--- src/rtl/time_pkg.sv ---
// time_pkg: shared field indices, FSM states, year limits and calendar helpers
package time_pkg;
  localparam logic [2:0] FLD_YEAR   = 3'd0;
  localparam logic [2:0] FLD_MONTH  = 3'd1;
  localparam logic [2:0] FLD_DAY    = 3'd2;
  localparam logic [2:0] FLD_HOUR   = 3'd3;
  localparam logic [2:0] FLD_MINUTE = 3'd4;
  localparam logic [2:0] FLD_SECOND = 3'd5;

  localparam logic [15:0] YEAR_MIN = 16'd2000;
  localparam logic [15:0] YEAR_MAX = 16'd2099;

  typedef enum logic [1:0] {IDLE, CAPTURE, EDIT, COMMIT} state_t;

  function automatic logic is_leap(input logic [15:0] y);
    return (y % 16'd4 == 16'd0 && y % 16'd100 != 16'd0) || y % 16'd400 == 16'd0;
  endfunction

  function automatic logic [10:0] days_in_month(input logic [15:0] y, input logic [5:0] m);
    return m == 6'd2 ? (is_leap(y) ? 11'd29 : 11'd28) :
           (m == 6'd4 || m == 6'd6 || m == 6'd9 || m == 6'd11) ? 11'd30 : 11'd31;
  endfunction

  // One step up or down inside lo..hi, wrapping at either end
  function automatic logic [15:0] step(input logic [15:0] v, input logic [15:0] lo,
                                       input logic [15:0] hi, input logic up);
    return up ? (v >= hi ? lo : v + 16'd1) : (v <= lo ? hi : v - 16'd1);
  endfunction
endpackage

--- src/rtl/weekday_calc.sv ---
// weekday_calc: Sakamoto day-of-week from year/month/day, 1=Mon..7=Sun
module weekday_calc
  import time_pkg::*;
(
  input  logic [15:0] year,
  input  logic [5:0]  month,
  input  logic [10:0] day,
  output logic [10:0] week
);
  logic [15:0] y, t, s, w;

  // Month offset table; January and February count as part of the previous year
  always_comb begin
    case (month)
      6'd2:    t = 16'd3;
      6'd3:    t = 16'd2;
      6'd4:    t = 16'd5;
      6'd6:    t = 16'd3;
      6'd7:    t = 16'd5;
      6'd8:    t = 16'd1;
      6'd9:    t = 16'd4;
      6'd10:   t = 16'd6;
      6'd11:   t = 16'd2;
      6'd12:   t = 16'd4;
      default: t = 16'd0;
    endcase
  end

  // Sakamoto sum gives 0=Sun; Sunday is moved to 7
  always_comb begin
    y = month < 6'd3 ? year - 16'd1 : year;
    s = y + y / 16'd4 - y / 16'd100 + y / 16'd400 + t + {5'd0, day};
    w = s % 16'd7;
    week = w == 16'd0 ? 11'd7 : w[10:0];
  end
endmodule

--- src/rtl/time_set_ctrl.sv ---
// time_set_ctrl: capture, field-by-field edit and one-cycle load of date/time (idle abort under TIME_SET_TIMEOUT_EN)
module time_set_ctrl
  import time_pkg::*;
  #(parameter int unsigned TIMEOUT_CYCLES = 600_000_000)
(
  input  logic        clk,
  input  logic        rst_n,
  input  logic        btn_mode,
  input  logic        btn_next,
  input  logic        btn_up,
  input  logic        btn_down,
  input  logic [15:0] cur_year,
  input  logic [5:0]  cur_month,
  input  logic [10:0] cur_day,
  input  logic [10:0] cur_hour,
  input  logic [10:0] cur_minute,
  input  logic [10:0] cur_second,
  output logic [15:0] set_year,
  output logic [5:0]  set_month,
  output logic [10:0] set_day,
  output logic [10:0] set_hour,
  output logic [10:0] set_minute,
  output logic [10:0] set_second,
  output logic [10:0] set_week,
  output logic        load,
  output logic        editing,
  output logic [2:0]  sel_field
);
  state_t state, nxt;
  logic timeout;
  logic any_btn;
  logic [15:0] c_year, n_year;
  logic [5:0]  c_month, n_month;
  logic [10:0] c_dim, c_day, c_hour, c_minute, c_second;
  logic [10:0] n_dim, n_day, n_hour, n_minute, n_second;

  assign any_btn = btn_mode | btn_next | btn_up | btn_down;

`ifdef TIME_SET_TIMEOUT_EN
  logic [31:0] cnt;

  always_ff @(posedge clk or negedge rst_n) begin
    if (!rst_n) cnt <= '0;
    else cnt <= (state != EDIT || any_btn) ? '0 : cnt + 32'd1;
  end

  assign timeout = cnt == 32'(TIMEOUT_CYCLES - 1) && !any_btn;
`else
  assign timeout = 1'b0;
`endif

  always_ff @(posedge clk or negedge rst_n) begin
    if (!rst_n) state <= IDLE;
    else state <= nxt;
  end

  always_comb begin
    nxt = state;
    case (state)
      IDLE:    nxt = btn_mode ? CAPTURE : IDLE;
      CAPTURE: nxt = EDIT;
      EDIT:    nxt = btn_mode ? COMMIT : timeout ? IDLE : EDIT;
      default: nxt = IDLE;
    endcase
  end

  always_comb begin
    load = state == COMMIT;
    editing = state == CAPTURE || state == EDIT;
  end

  always_comb begin
    c_year = (cur_year < YEAR_MIN || cur_year > YEAR_MAX) ? YEAR_MIN : cur_year;
    c_month = (cur_month == 6'd0 || cur_month > 6'd12) ? 6'd1 : cur_month;
    c_dim = days_in_month(c_year, c_month);
    c_day = cur_day == 11'd0 ? 11'd1 : cur_day > c_dim ? c_dim : cur_day;
    c_hour = cur_hour > 11'd23 ? 11'd0 : cur_hour;
    c_minute = cur_minute > 11'd59 ? 11'd0 : cur_minute;
    c_second = cur_second > 11'd59 ? 11'd0 : cur_second;
  end

  always_comb begin
    n_year = sel_field == FLD_YEAR ? step(set_year, YEAR_MIN, YEAR_MAX, btn_up) : set_year;
    n_month = sel_field == FLD_MONTH ? 6'(step(16'(set_month), 16'd1, 16'd12, btn_up)) : set_month;
    n_dim = days_in_month(n_year, n_month);
    n_day = sel_field == FLD_DAY ? 11'(step(16'(set_day), 16'd1, 16'(n_dim), btn_up)) :
            set_day > n_dim ? n_dim : set_day;
    n_hour = sel_field == FLD_HOUR ? 11'(step(16'(set_hour), 16'd0, 16'd23, btn_up)) : set_hour;
    n_minute = sel_field == FLD_MINUTE ? 11'(step(16'(set_minute), 16'd0, 16'd59, btn_up)) : set_minute;
    n_second = sel_field == FLD_SECOND ? 11'(step(16'(set_second), 16'd0, 16'd59, btn_up)) : set_second;
  end

  always_ff @(posedge clk or negedge rst_n) begin
    if (!rst_n) begin
      set_year <= YEAR_MIN;
      set_month <= 6'd1;
      set_day <= 11'd1;
      set_hour <= '0;
      set_minute <= '0;
      set_second <= '0;
      sel_field <= FLD_YEAR;
    end else if (state == CAPTURE) begin
      set_year <= c_year;
      set_month <= c_month;
      set_day <= c_day;
      set_hour <= c_hour;
      set_minute <= c_minute;
      set_second <= c_second;
      sel_field <= FLD_YEAR;
    end else if (state == EDIT && !btn_mode) begin
      if (btn_next) sel_field <= sel_field == FLD_SECOND ? FLD_YEAR : sel_field + 3'd1;
      else if (btn_up || btn_down) begin
        set_year <= n_year;
        set_month <= n_month;
        set_day <= n_day;
        set_hour <= n_hour;
        set_minute <= n_minute;
        set_second <= n_second;
      end
    end
  end

  weekday_calc u_week (
    .year(set_year),
    .month(set_month),
    .day(set_day),
    .week(set_week)
  );
endmodule

--- config.mk ---
export PLATFORM = asap7
export DESIGN_NAME = time_set_ctrl
export DESIGN_NICKNAME = d
export VERILOG_FILES = /design/src/rtl/time_pkg.sv /design/src/rtl/weekday_calc.sv /design/src/rtl/time_set_ctrl.sv
export SDC_FILE = /design/constraint.sdc
export NUM_CORES = 1
export LEC_CHECK = 0
export BUFFER_PORTS_ARGS = -buffer_cell BUFx2_ASAP7_75t_R
export CORE_MARGIN = 3
export CORE_UTILIZATION = 45
export CORNER = TC
export DETAILED_ROUTE_END_ITERATION = 10
export PLACE_DENSITY = 0.68
export SYNTH_ARGS = -nofsm -noshare
export SYNTH_HDL_FRONTEND = slang
export SYNTH_SLANG_ARGS = --single-unit
--- constraint.sdc ---
# times in ps, capacitances in fF
create_clock -name clk -period 3130 [get_ports clk]
set_input_delay 939 -clock clk [delete_from_list [all_inputs] [get_ports clk]]
set_output_delay 939 -clock clk [all_outputs]
set_load 2 [all_outputs]
Word level (Yosys, flattened, before mapping). Memories as Yosys holds them, arrays and structs flattened. Cells that the tools add are included.

$add $sub $neg: 18. $mul: 0. Div/mod/pow operators: 7. $lt $le $gt $ge: 21. Equality and inequality tests: 19. Shift operators: 0. Mux-type cells: 72. Bitwise operators: 0. Reductions and logical operators: 41.

Operators by type and width (count): 11-bit 2-to-1 mux (39); 16-bit 2-to-1 mux (11); 16-bit zero test (5); 6-bit 2-to-1 mux (9); 11-bit by 1-bit adder with 11-bit output, second input constant (4); 11-bit by 1-bit less-or-equal comparator with 1-bit output, second input constant (4); 11-bit by 1-bit subtractor with 11-bit output, second input constant (4); 16-bit adder (2); 16-bit by 7-bit remainder unit with 16-bit output, second input constant (2); 16-bit by 9-bit remainder unit with 16-bit output, second input constant (2); 16-bit nonzero test (2); 6-bit by 3-bit equality test with 1-bit output, second input constant (4); 6-bit by 4-bit equality test with 1-bit output, second input constant (4); 11-bit by 6-bit >= comparator with 1-bit output, second input constant (2); 11-bit by 5-bit greater-than comparator with 1-bit output (2); 11-bit by 6-bit greater-than comparator with 1-bit output, second input constant (2); 16-bit by 1-bit adder with 16-bit output, second input constant (1); 16-bit by 11-bit adder with 16-bit output (1); 16-bit by 14-bit adder with 16-bit output (1); 16-bit by 7-bit divider with 16-bit output, second input constant (1); 16-bit by 9-bit divider with 16-bit output, second input constant (1); 16-bit by 12-bit >= comparator with 1-bit output, second input constant (1); 16-bit by 12-bit greater-than comparator with 1-bit output, second input constant (1); 16-bit by 11-bit less-or-equal comparator with 1-bit output, second input constant (1); other kinds (37) (72).

Flip-flop bits (word level): 71. Bits in latches: 0. RAM bits: 0. ROM bits: 48. Input bits: 72. Output and inout port bits: 82. Logic and storage cells: 187. Memories kept: 1.

Memory list: (name not given) (words 16, width 3, read ports 1, clocked after memory_dff 0, wr ports 0, RTL line weekday_calc.sv:14) `case (month)`.

Logic depth before layout (Yosys ltp). Gate-level depths: netlist of run 1.

Word-level depth: 18. Depth in mapped cells: 72.

By module. From an unflattened synthesis of run 1, not the netlist that was laid out.

Cells, all modules: 1987. Area total of the unflattened synthesis: 231.530 µm².

Modules (own cells, without submodules): time_set_ctrl (times used 1, cells an instance 1112, area an instance 132.036 µm²); weekday_calc (times used 1, cells an instance 875, area an instance 99.494 µm²).

Worst setup path before layout of run 1. Ideal clock, no wire load.

Path type: reg2out. Start point: reg set_year[1]. End point: out set_week[1]. Arrival: 2275.3 ps. Required time: 2191.0 ps. Path slack: -84.3 ps. Stages on the path, launching flop included: 69. Cell sequence: DFFASRHQNx1 -> BUFx3 -> AND5x2 -> AND4x1 -> BUFx3 -> AO31x2 -> AND4x1 -> BUFx3 -> OA211x2 -> BUFx3 -> AO32x1 -> AO221x1 -> AO211x2 -> AO21x2 -> AO211x2 -> AND4x1 -> XNOR2x2 -> OR5x1 -> [... 33 more ...] -> AND2x2 -> AND4x1 -> OA31x2 -> AO221x1 -> BUFx3 -> INVx1 -> OA211x2 -> OR3x1 -> AO22x1 -> OR3x1 -> XOR2x2 -> OR2x2 -> AND3x1 -> BUFx2 -> NOR2x1 -> OR3x1 -> AND2x2 -> AO32x1.

Cells in the longest elaborated chain, start to end: 10. Elaborated cells on any way between the ends: 12. Classes of those cells: add/sub: 6; div: 3; mux: 2; reduce/logical: 1.

Ends and longest elaborated chain: start: declaration (RTL line time_set_ctrl.sv:18) `output logic [15:0] set_year,`; start signal: assignment (RTL line time_set_ctrl.sv:103) `set_year <= c_year;`; start signal: assignment (RTL line time_set_ctrl.sv:113) `set_year <= n_year;`; 16-bit by 1-bit subtractor with 16-bit output (RTL line weekday_calc.sv:31) `y = month < 6'd3 ? year - 16'd1 : year;`; 16-bit 2-to-1 mux * (RTL line weekday_calc.sv:31); 16-bit by 7-bit divider with 16-bit output / 16-bit by 14-bit adder with 16-bit output (equally long branches) (RTL line weekday_calc.sv:32) `s = y + y / 16'd4 - y / 16'd100 + y / 16'd400 + t + {5'd0, day};`; 16-bit subtractor (RTL line weekday_calc.sv:32); 16-bit adder * (2 in a row) (RTL line weekday_calc.sv:32); 16-bit by 11-bit adder with 16-bit output * (RTL line weekday_calc.sv:32); 16-bit by 3-bit remainder unit with 16-bit output * (RTL line weekday_calc.sv:33) `w = s % 16'd7;`; 16-bit zero test (RTL line weekday_calc.sv:34) `week = w == 16'd0 ? 11'd7 : w[10:0];`; 11-bit 2-to-1 mux * (RTL line weekday_calc.sv:34); end: declaration (RTL line time_set_ctrl.sv:24) `output logic [10:0] set_week,`.

Mark *: on every way between the ends. The rest lies on a longest branch, timed or not.

Worst setup path after layout of run 1.
Start point: reg set_year[1]. End point: out set_week[0].

The elaborated chain is that of the path after synthesis.

==> impl_metrics.py, run 1 <==
metrics = {
    "outcome": {
        "status": "complete, but fails checks",
        "failed_checks": "setup timing",
    },
    "global_route": {
        "globalRouteTotalUtil": 0.0804,
        "overflow": 0,
        "grt_pass1_vias": 16600,
        "grt_first_pass_wirelength_mm": 8.35,
        "grt_start_max_net_pins": 53,
    },
    "cts": {
        "hold_buffers": 0,
        "htreeDepth": 3,
        "cts_buffers": 9,
        "cts.sinks": 71,
        "cts_root_buf": "BUFx8",
        "cts_tree": "done",
        "clk-insertion-delay-late_ps": 60,
        "path_clk_slew_ps": 18,
        "clk_path_buf_depth": 2,
    },
    "floorplanning": {
        "rows": 79,
        "die_y_microns": 27.6,
        "die_width_microns": 27.6,
        "core_area_sq_um": 461,
        "io_pins": 154,
        "start_util": 0.458,
        "die_area_sq_um": 764,
    },
    "yosys": {
        "syn-instance-count": 1804,
        "synth_flop_cell": "DFFASRHQNx1",
        "synth.distinct_cells": 60,
        "async_reset_ff_frac": 1.00,
        "syn_area_sq_um": 211,
        "syn_avg_cell_area_sq_um": 0.117,
        "synth-seq-cells": 71,
        "ys_seq_area_frac": 0.128,
        "ys.warnings.count": 1,
    },
    "sta": {
        "clock.fmax_mhz": 318,
        "hold_viol_final": 0,
        "setup_viol": 3,
        "max_slew_margin": 0.320,
        "fin_skew_ps": 5.93,
        "rsz0062_at_grt": "true",
        "min_period_ps": 3141,
        "post-route-period-util": 1.00,
        "worstMarginPinSlew_ps": 218,
        "slew_viol_final": 0,
        "finalWorstSetupSlack_ps": -11.3,
    },
    "setup_path": {
        "slowest_delay_ps": 71,
        "crit_required_ps": 2191,
        "cpMaxStageDelayCell": "FAx1",
        "startpoint": "set_year[1]",
        "cp_num_buf_inv": 5,
        "endpoint_kind": "output pin",
        "critical_path_class": "reg -> out",
        "critPathMaxFanout": 8,
        "cp-start-kind": "flop",
        "r2r_start": "set_year[5]",
        "arrival_ps": 2202,
        "cp_common_cell": "MAJx2",
        "crit_family": "compound AO/OA/AOI/OAI gates",
    },
    "routing": {
        "drc_errors": 0,
        "wl_per_cell_microns": 2.43,
        "wl_m4_microns": 607,
        "routed_via_density": 8.38,
        "first_pass_iters": 4,
        "m2Wirelength_mm": 1.90,
        "drt_iter0_markers": 419,
        "drtAntennaViolNets": 0,
        "m3_wirelength_mm": 2.64,
        "drt_wl_total_mm": 5.36,
        "via_count": 18500,
    },
    "worst_hold_path": {
        "hold_start": "set_hour[10]",
        "hp-class": "reg -> reg",
    },
    "finish": {
        "finish.utilization": 0.510,
        "drive_above_1_share": 0.407,
        "n_antenna_cell": 0,
        "areaGrowthSynthToFinish_pct": 11.4,
        "fin_cells": 2205,
        "post-route-cell-area_sq_um": 235,
        "nets": 2147,
    },
    "placement": {
        "place_area_sq_um": 226,
        "dpl.cell_count": 2141,
        "place.gp.congestion": 0.566,
        "hpwlAfterDp_mm": 4.30,
        "portBuffers": 145,
    },
    "run": {
        "drv_cap": 0,
    },
}
-- cells in the mapped netlist (all sizes together) (17+ instances only) --
| cell | number | share of area |
|---|---|---|
| AO221 | 26 | 0.018 |
| AOI211 | 21 | 0.017 |
| AO21 | 155 | 0.064 |
| BUF | 99 | 0.040 |
| XNOR2 | 96 | 0.073 |
| OA211 | 63 | 0.035 |
| OR2 | 55 | 0.023 |
| AO22 | 17 | 0.011 |
| OR4 | 37 | 0.018 |
| INV | 160 | 0.034 |
| OR3 | 93 | 0.039 |
| FA | 33 | 0.032 |
| AND3 | 122 | 0.051 |
| XOR2 | 19 | 0.014 |
| NAND2 | 104 | 0.043 |
| NAND3 | 17 | 0.014 |
| AND4 | 50 | 0.024 |
| AO211 | 20 | 0.022 |
| AND2 | 111 | 0.047 |
| OAI21 | 49 | 0.027 |
| AOI21 | 57 | 0.032 |
| DFFASRHQN | 71 | 0.13 |
| OA21 | 87 | 0.042 |
| AO32 | 36 | 0.020 |
| NOR2 | 72 | 0.030 |
-- through the flow --
step                      hold slack [ps]  setup slack, ps  TNS (ps)
after detailed placement             60.5            -28.9     -73.3
after CTS                            60.3            -5.74     -13.0
after global placement               60.7            0.901         0
final                                61.1            -11.3     -29.6
after global routing                 63.9            -68.3      -203
after floorplan                      56.5            -25.5     -56.7
-- cell usage in the layout, fill, tap and decap left out, types with 16 or more instances in the layout --
| cell type | netlist | routed |
|---|---|---|
| NAND3x1 | 16 | 16 |
| OR4x1 | 35 | 34 |
| AO211x2 | 20 | 20 |
| AND2x2 | 109 | 107 |
| OAI21x1 | 49 | 49 |
| XNOR2x2 | 94 | 94 |
| AO32x1 | 33 | 33 |
| AO21x1 | 153 | 149 |
| NAND2x1 | 104 | 99 |
| OA21x2 | 87 | 87 |
| BUFx2 | 74 | 142 |
| OR2x2 | 55 | 55 |
| OA211x2 | 63 | 64 |
| DFFASRHQNx1 | 71 | 71 |
| OR3x1 | 91 | 89 |
| TIEHIx1 | 1 | 71 |
| AOI211x1 | 21 | 21 |
| INVx1 | 153 | 151 |
| AND3x1 | 121 | 117 |
| AOI21x1 | 57 | 57 |
| BUFx3 | 12 | 93 |
| XOR2x2 | 19 | 19 |
| AND4x1 | 49 | 45 |
| FAx1 | 33 | 33 |
| AO221x1 | 25 | 24 |
| NOR2x1 | 71 | 69 |
-- flip-flops by register name, summed over array words and instances (netlist names) --
name and count:
set_hour 11, set_second 11, sel_field 3, set_day 11, state 2, set_year 16
set_month 6, set_minute 11
-- repair_timing --
item	in CTS	in global routing
endpoints found under the hold margin	0	0
setup endpoints to repair	3	3
setup buffers	31	16
pin swaps	44	56
resized for setup	18	20
gates cloned	1	0
-- per-layer routing --
metal  vias to the layer above  track usage
M1                        6975            -
M2                       10100        0.182
M3                        1205        0.162
M4                         154       0.0238
M5                           2       0.0210
M6                           0            0
M7                           -            0
-- final timing paths --
kind | end | slack, ps | cells past startpoint
worst max register to register | set_day[5] | 1707 | 30
worst max-delay path | set_week[0] | -11 | 67
worst min register to register | set_hour[10] | 61 | 1
max in group asynchronous | set_year[6] | 2058 | 2
worst min-delay path | set_hour[10] | 61 | 1
min in group asynchronous | set_second[5] | 901 | 1
-- final cells by class --
class / count / area [sq um]
Tap cell: 158 / 4.61
Tie cell: 79 / 3.46
Clock inverter: 5 / 0.671
Multi-Input combinational cell: 1473 / 170
Inverter: 160 / 7.16
Clock buffer: 11 / 1.95
Fill cell: 2364 / 226
Timing Repair Buffer: 248 / 20.3
Sequential cell: 71 / 26.9
-- logic make-up after synthesis --
| family | share of synthesized area |
|---|---|
| AOI/OAI and AO/OA | 0.358 |
| buffers and inverters | 0.0736 |
| xor gates and xnor gates | 0.0876 |
| and+or+nand+nor | 0.311 |
| adders and majority gates | 0.0413 |
| other | 0.000415 |
| DFF | 0.128 |
Power of run 1 is not shown: default switching activity piles up to over one toggle a cycle in this logic, so the estimate is an artifact.
==> inputs of run 2 (changes only) <==
SKIP_CTS_REPAIR_TIMING = 1   (was default)
==> impl_metrics.py, run 2 (synthesis gave the netlist of run 1 again) <==
metrics = {
    "cts": {
        "cts_root_buf": "BUFx8",
        "path_clk_slew_ps": 18,
        "cts.sinks": 71,
        "htreeDepth": 3,
        "clk_path_buf_depth": 2,
        "cts_buffers": 9,
        "cts_tree": "done",
        "clk-insertion-delay-late_ps": 59,
    },
    "setup_path": {
        "cpMaxStageDelayCell": "DFFASRHQNx1",
        "cp-start-kind": "flop",
        "slowest_delay_ps": 71,
        "critical_path_class": "reg -> out",
        "critPathMaxFanout": 7,
        "endpoint_kind": "output pin",
        "arrival_ps": 2233,
        "crit_required_ps": 2191,
    },
    "sta": {
        "post-route-period-util": 1.01,
        "holdWs_ps": 61.1,
        "slew_viol_final": 0,
        "worstMarginPinSlew_ps": 229,
        "finalWorstSetupSlack_ps": -42.4,
        "rsz0062_at_grt": "true",
        "min_period_ps": 3172,
        "clock.fmax_mhz": 315,
        "max_slew_margin": 0.286,
        "hold_viol_final": 0,
        "setup_viol": 3,
        "fin_skew_ps": 5.94,
        "tns_ps": -121,
    },
    "outcome": {
        "status": "complete, but fails checks",
        "failed_checks": "setup timing",
    },
    "floorplanning": {
        "die_area_sq_um": 764,
        "core_area_sq_um": 461,
        "io_pins": 154,
        "rows": 79,
        "start_util": 0.458,
        "die_width_microns": 27.6,
        "die_y_microns": 27.6,
    },
    "placement": {
        "portBuffers": 145,
        "dpl.cell_count": 2141,
        "hpwlAfterDp_mm": 4.30,
        "place_area_sq_um": 226,
        "place.gp.congestion": 0.566,
    },
    "routing": {
        "drtAntennaViolNets": 0,
        "first_pass_iters": 4,
        "drt_iter0_markers": 352,
        "drt_wl_total_mm": 5.35,
        "via_count": 18500,
        "wl_per_cell_microns": 2.44,
        "routed_via_density": 8.43,
        "drc_errors": 0,
    },
    "global_route": {
        "grt_first_pass_wirelength_mm": 8.26,
        "grt_start_max_net_pins": 53,
        "globalRouteTotalUtil": 0.0796,
        "grt_pass1_vias": 16400,
        "overflow": 0,
    },
    "finish": {
        "largest_register_ffs": 16,
        "areaGrowthSynthToFinish_pct": 11.0,
        "fin_cells": 2195,
        "layout_commonest_cell": "INVx1",
        "post-route-cell-area_sq_um": 234,
        "drive_above_1_share": 0.402,
        "final_cell_mix": "INVx1 (151), AO21x1 (149), BUFx2 (142)",
        "nets": 2137,
        "max_flop_register": "set_year",
        "n_antenna_cell": 0,
    },
    "worst_hold_path": {
        "hp-class": "reg -> reg",
    },
    "run": {
        "drv_cap": 0,
    },
}
==> run 2: cell types whose count changed in the layout (fill, tap and decap cells not counted), sizes merged <==
cell,before,now
OA211,64,63
AND5,12,13
OA21,87,88
BUF,259,247
XNOR2,96,97
==> run 2: worst max-delay path: cells and delay by family, from the launching register on <==
kind / cells / cell delay [ps]
DFF: 1 / 71
xor gates and xnor gates: 2 / 81
AOI/OAI and AO/OA: 26 / 819
adders and majority gates: 9 / 319
buffers and inverters: 8 / 170
and+or+nand+nor: 22 / 701
==> run 2: area by class of cell <==
class	count	area (sq um)
Timing Repair Buffer	236	19.2
Clock inverter	5	0.671
Sequential cell	71	26.9
Fill cell	2365	227
Tie cell	79	3.46
Clock buffer	11	1.95
Inverter	160	7.14
Tap cell	158	4.61
Multi-Input combinational cell	1475	170
==> run 2: path summary, 6_finish.rpt <==
| check | startpoint | endpoint | slack [ps] | cells after the start |
|---|---|---|---|---|
| worst min-delay path | set_hour[10] | set_hour[10] | 61 | 1 |
| min in group asynchronous | rst_n | set_second[5] | 900 | 1 |
| worst max-delay path | set_year[1] | set_week[1] | -42 | 67 |
| max in group asynchronous | rst_n | set_year[6] | 2057 | 2 |
| worst min register to register | set_hour[10] | set_hour[10] | 61 | 1 |
| worst max register to register | set_year[5] | set_day[5] | 1710 | 30 |
==> run 2: per-layer routing <==
layer,wire length (microns),track usage,up-vias
M7,0,0,-
M6,0,0,0
M5,216,0.0210,2
M4,606,0.0243,167
M3,2640,0.160,1237
M2,1890,0.180,10100
M1,-,-,6959
==> run 2: stage by stage <==
stage	setup WS, ps	util
finish	-42.4	0.508
global route	-90.1	0.508
CTS	-94.3	0.497
detailed placement	-28.9	0.491
global placement	0.901	0.491
floorplan	-25.5	-
Power of run 2 is left out for the same reason.
==> inputs of run 3 (changes only) <==
ABC_AREA = 1   (was default)
==> impl_metrics.py, run 3 <==
metrics = {
    "floorplanning": {
        "die_area_sq_um": 720,
        "die_y_microns": 26.8,
        "rows": 76,
        "die_width_microns": 26.8,
        "start_util": 0.458,
        "io_pins": 154,
        "core_area_sq_um": 427,
    },
    "outcome": {
        "failed_checks": "setup timing",
        "status": "complete, but fails checks",
    },
    "yosys": {
        "post-synth-top-count-cell": "INVx1",
        "yosysTopAreaCell": "DFFASRHQNx1",
        "syn_avg_cell_area_sq_um": 0.109,
        "synthTopCellsByArea": "DFFASRHQNx1 (14%), OAI21x1 (9.7%), XOR2x2 (9.1%)",
        "ys.warnings.count": 1,
        "synth-seq-cells": 71,
        "ys_seq_area_frac": 0.138,
        "synth_top_area_share": 0.138,
        "syn_area_sq_um": 195,
        "syn-instance-count": 1794,
        "synth_flop_cell": "DFFASRHQNx1",
        "async_reset_ff_frac": 1.00,
        "synth.distinct_cells": 46,
        "synthTopCellsByCount": "INVx1 (332), NOR2x1 (195), NAND2x1 (185)",
    },
    "finish": {
        "areaGrowthSynthToFinish_pct": 19.6,
        "layout_commonest_cell": "INVx1",
        "largest_register_ffs": 16,
        "nets": 2309,
        "max_flop_register": "set_year",
        "n_antenna_cell": 0,
        "drive_above_1_share": 0.332,
        "final_cell_mix": "INVx1 (323), BUFx3 (224), NOR2x1 (190)",
    },
    "routing": {
        "first_pass_iters": 4,
        "drt_wl_total_mm": 4.73,
        "via_count": 16300,
        "drt_iter0_markers": 284,
        "drtAntennaViolNets": 0,
        "routed_via_density": 6.92,
        "drc_errors": 0,
        "wl_per_cell_microns": 2.00,
    },
    "sta": {
        "slew_viol_final": 0,
        "tns_ps": -467,
        "rsz0062_at_grt": "true",
        "holdWs_ps": 59.3,
        "setup_viol": 3,
        "finalWorstSetupSlack_ps": -158,
        "clock.fmax_mhz": 304,
        "max_slew_margin": 0.367,
        "hold_viol_final": 0,
        "post-route-period-util": 1.05,
        "worstMarginPinSlew_ps": 202,
        "min_period_ps": 3288,
        "fin_skew_ps": 5.19,
    },
    "cts": {
        "htreeDepth": 3,
        "clk_path_buf_depth": 2,
        "path_clk_slew_ps": 27,
        "cts_buffers": 9,
        "cts_root_buf": "BUFx4",
        "cts_tree": "done",
        "cts.sinks": 71,
        "clk-insertion-delay-late_ps": 69,
    },
    "setup_path": {
        "critPathMaxFanout": 6,
        "arrival_ps": 2349,
        "crit_required_ps": 2191,
        "endpoint_kind": "output pin",
        "cpMaxStageDelayCell": "DFFASRHQNx1",
        "slowest_delay_ps": 73,
        "critical_path_class": "reg -> out",
        "cp-start-kind": "flop",
    },
    "global_route": {
        "grt_start_max_net_pins": 45,
        "globalRouteTotalUtil": 0.0771,
        "overflow": 0,
        "grt_first_pass_wirelength_mm": 7.50,
        "grt_pass1_vias": 15300,
    },
    "placement": {
        "portBuffers": 145,
        "hpwlAfterDp_mm": 4.02,
        "place.gp.congestion": 0.600,
    },
    "worst_hold_path": {
        "hp-class": "reg -> reg",
    },
    "run": {
        "drv_cap": 0,
    },
}
[run 3: routing by layer]
layer	vias up	track usage	wire length (microns)
M4	112	0.0287	522
M6	0	0	0
M5	0	0.0191	166
M2	8863	0.160	1620
M3	836	0.164	2420
M7	-	0	0
M1	6526	-	-
[run 3: area by class of cell]
cell class / instances / area, sq um
Clock buffer: 9 / 0.919
Tap cell: 152 / 4.43
Sequential cell: 71 / 26.9
Fill cell: 2341 / 193
Multi-Input combinational cell: 1332 / 151
Timing Repair Buffer: 372 / 30.8
Inverter: 339 / 15.1
Clock inverter: 6 / 0.569
Tie cell: 79 / 3.46
[run 3: kinds of logic (layout without fill, tap and decap cells)]
group                    Yosys count  after routing  share of synthesized area
buffers and inverters            389            726                     0.0971
flip-flops                        71             71                      0.138
AND/OR/NAND/NOR                  620            620                      0.300
XOR/XNOR                         129            129                      0.106
adder cells (fa/ha/maj)           35             35                     0.0358
other                              2             79                   0.000448
AO/OA/AOI/OAI                    548            548                      0.322
[run 3: critical path, delay by kind of cell, from the launching register on]
family / cells / cell delay (ps)
and+or+nand+nor: 34 / 625
AOI/OAI and AO/OA: 38 / 828
adders and majority gates: 3 / 110
xor gates and xnor gates: 11 / 392
DFF: 1 / 73
buffers and inverters: 12 / 231
[run 3: stage by stage]
stage	utilization	area [sq um]	setup slack, ps	instances
after floorplan	-	199	-165	1871
after global placement	0.533	227	-22.0	2310
after detailed placement	0.533	227	-67.1	2310
after CTS	0.536	229	-150	2325
after global routing	0.547	233	-267	2360
final	0.547	233	-158	2360
[run 3: worst paths after layout]
| check | from | end | slack [ps] | cells after the start |
|---|---|---|---|---|
| max in group asynchronous | rst_n | set_year[10] | 2064 | 2 |
| setup reg to reg | set_year[1] | set_day[0] | 1692 | 48 |
| hold reg to reg | set_day[7] | set_day[7] | 59 | 1 |
| setup / recovery | set_year[0] | set_week[0] | -158 | 98 |
| hold / removal | set_day[7] | set_day[7] | 59 | 1 |
| min in group asynchronous | rst_n | set_minute[8] | 883 | 1 |
Power of run 3 is left out for the same reason.
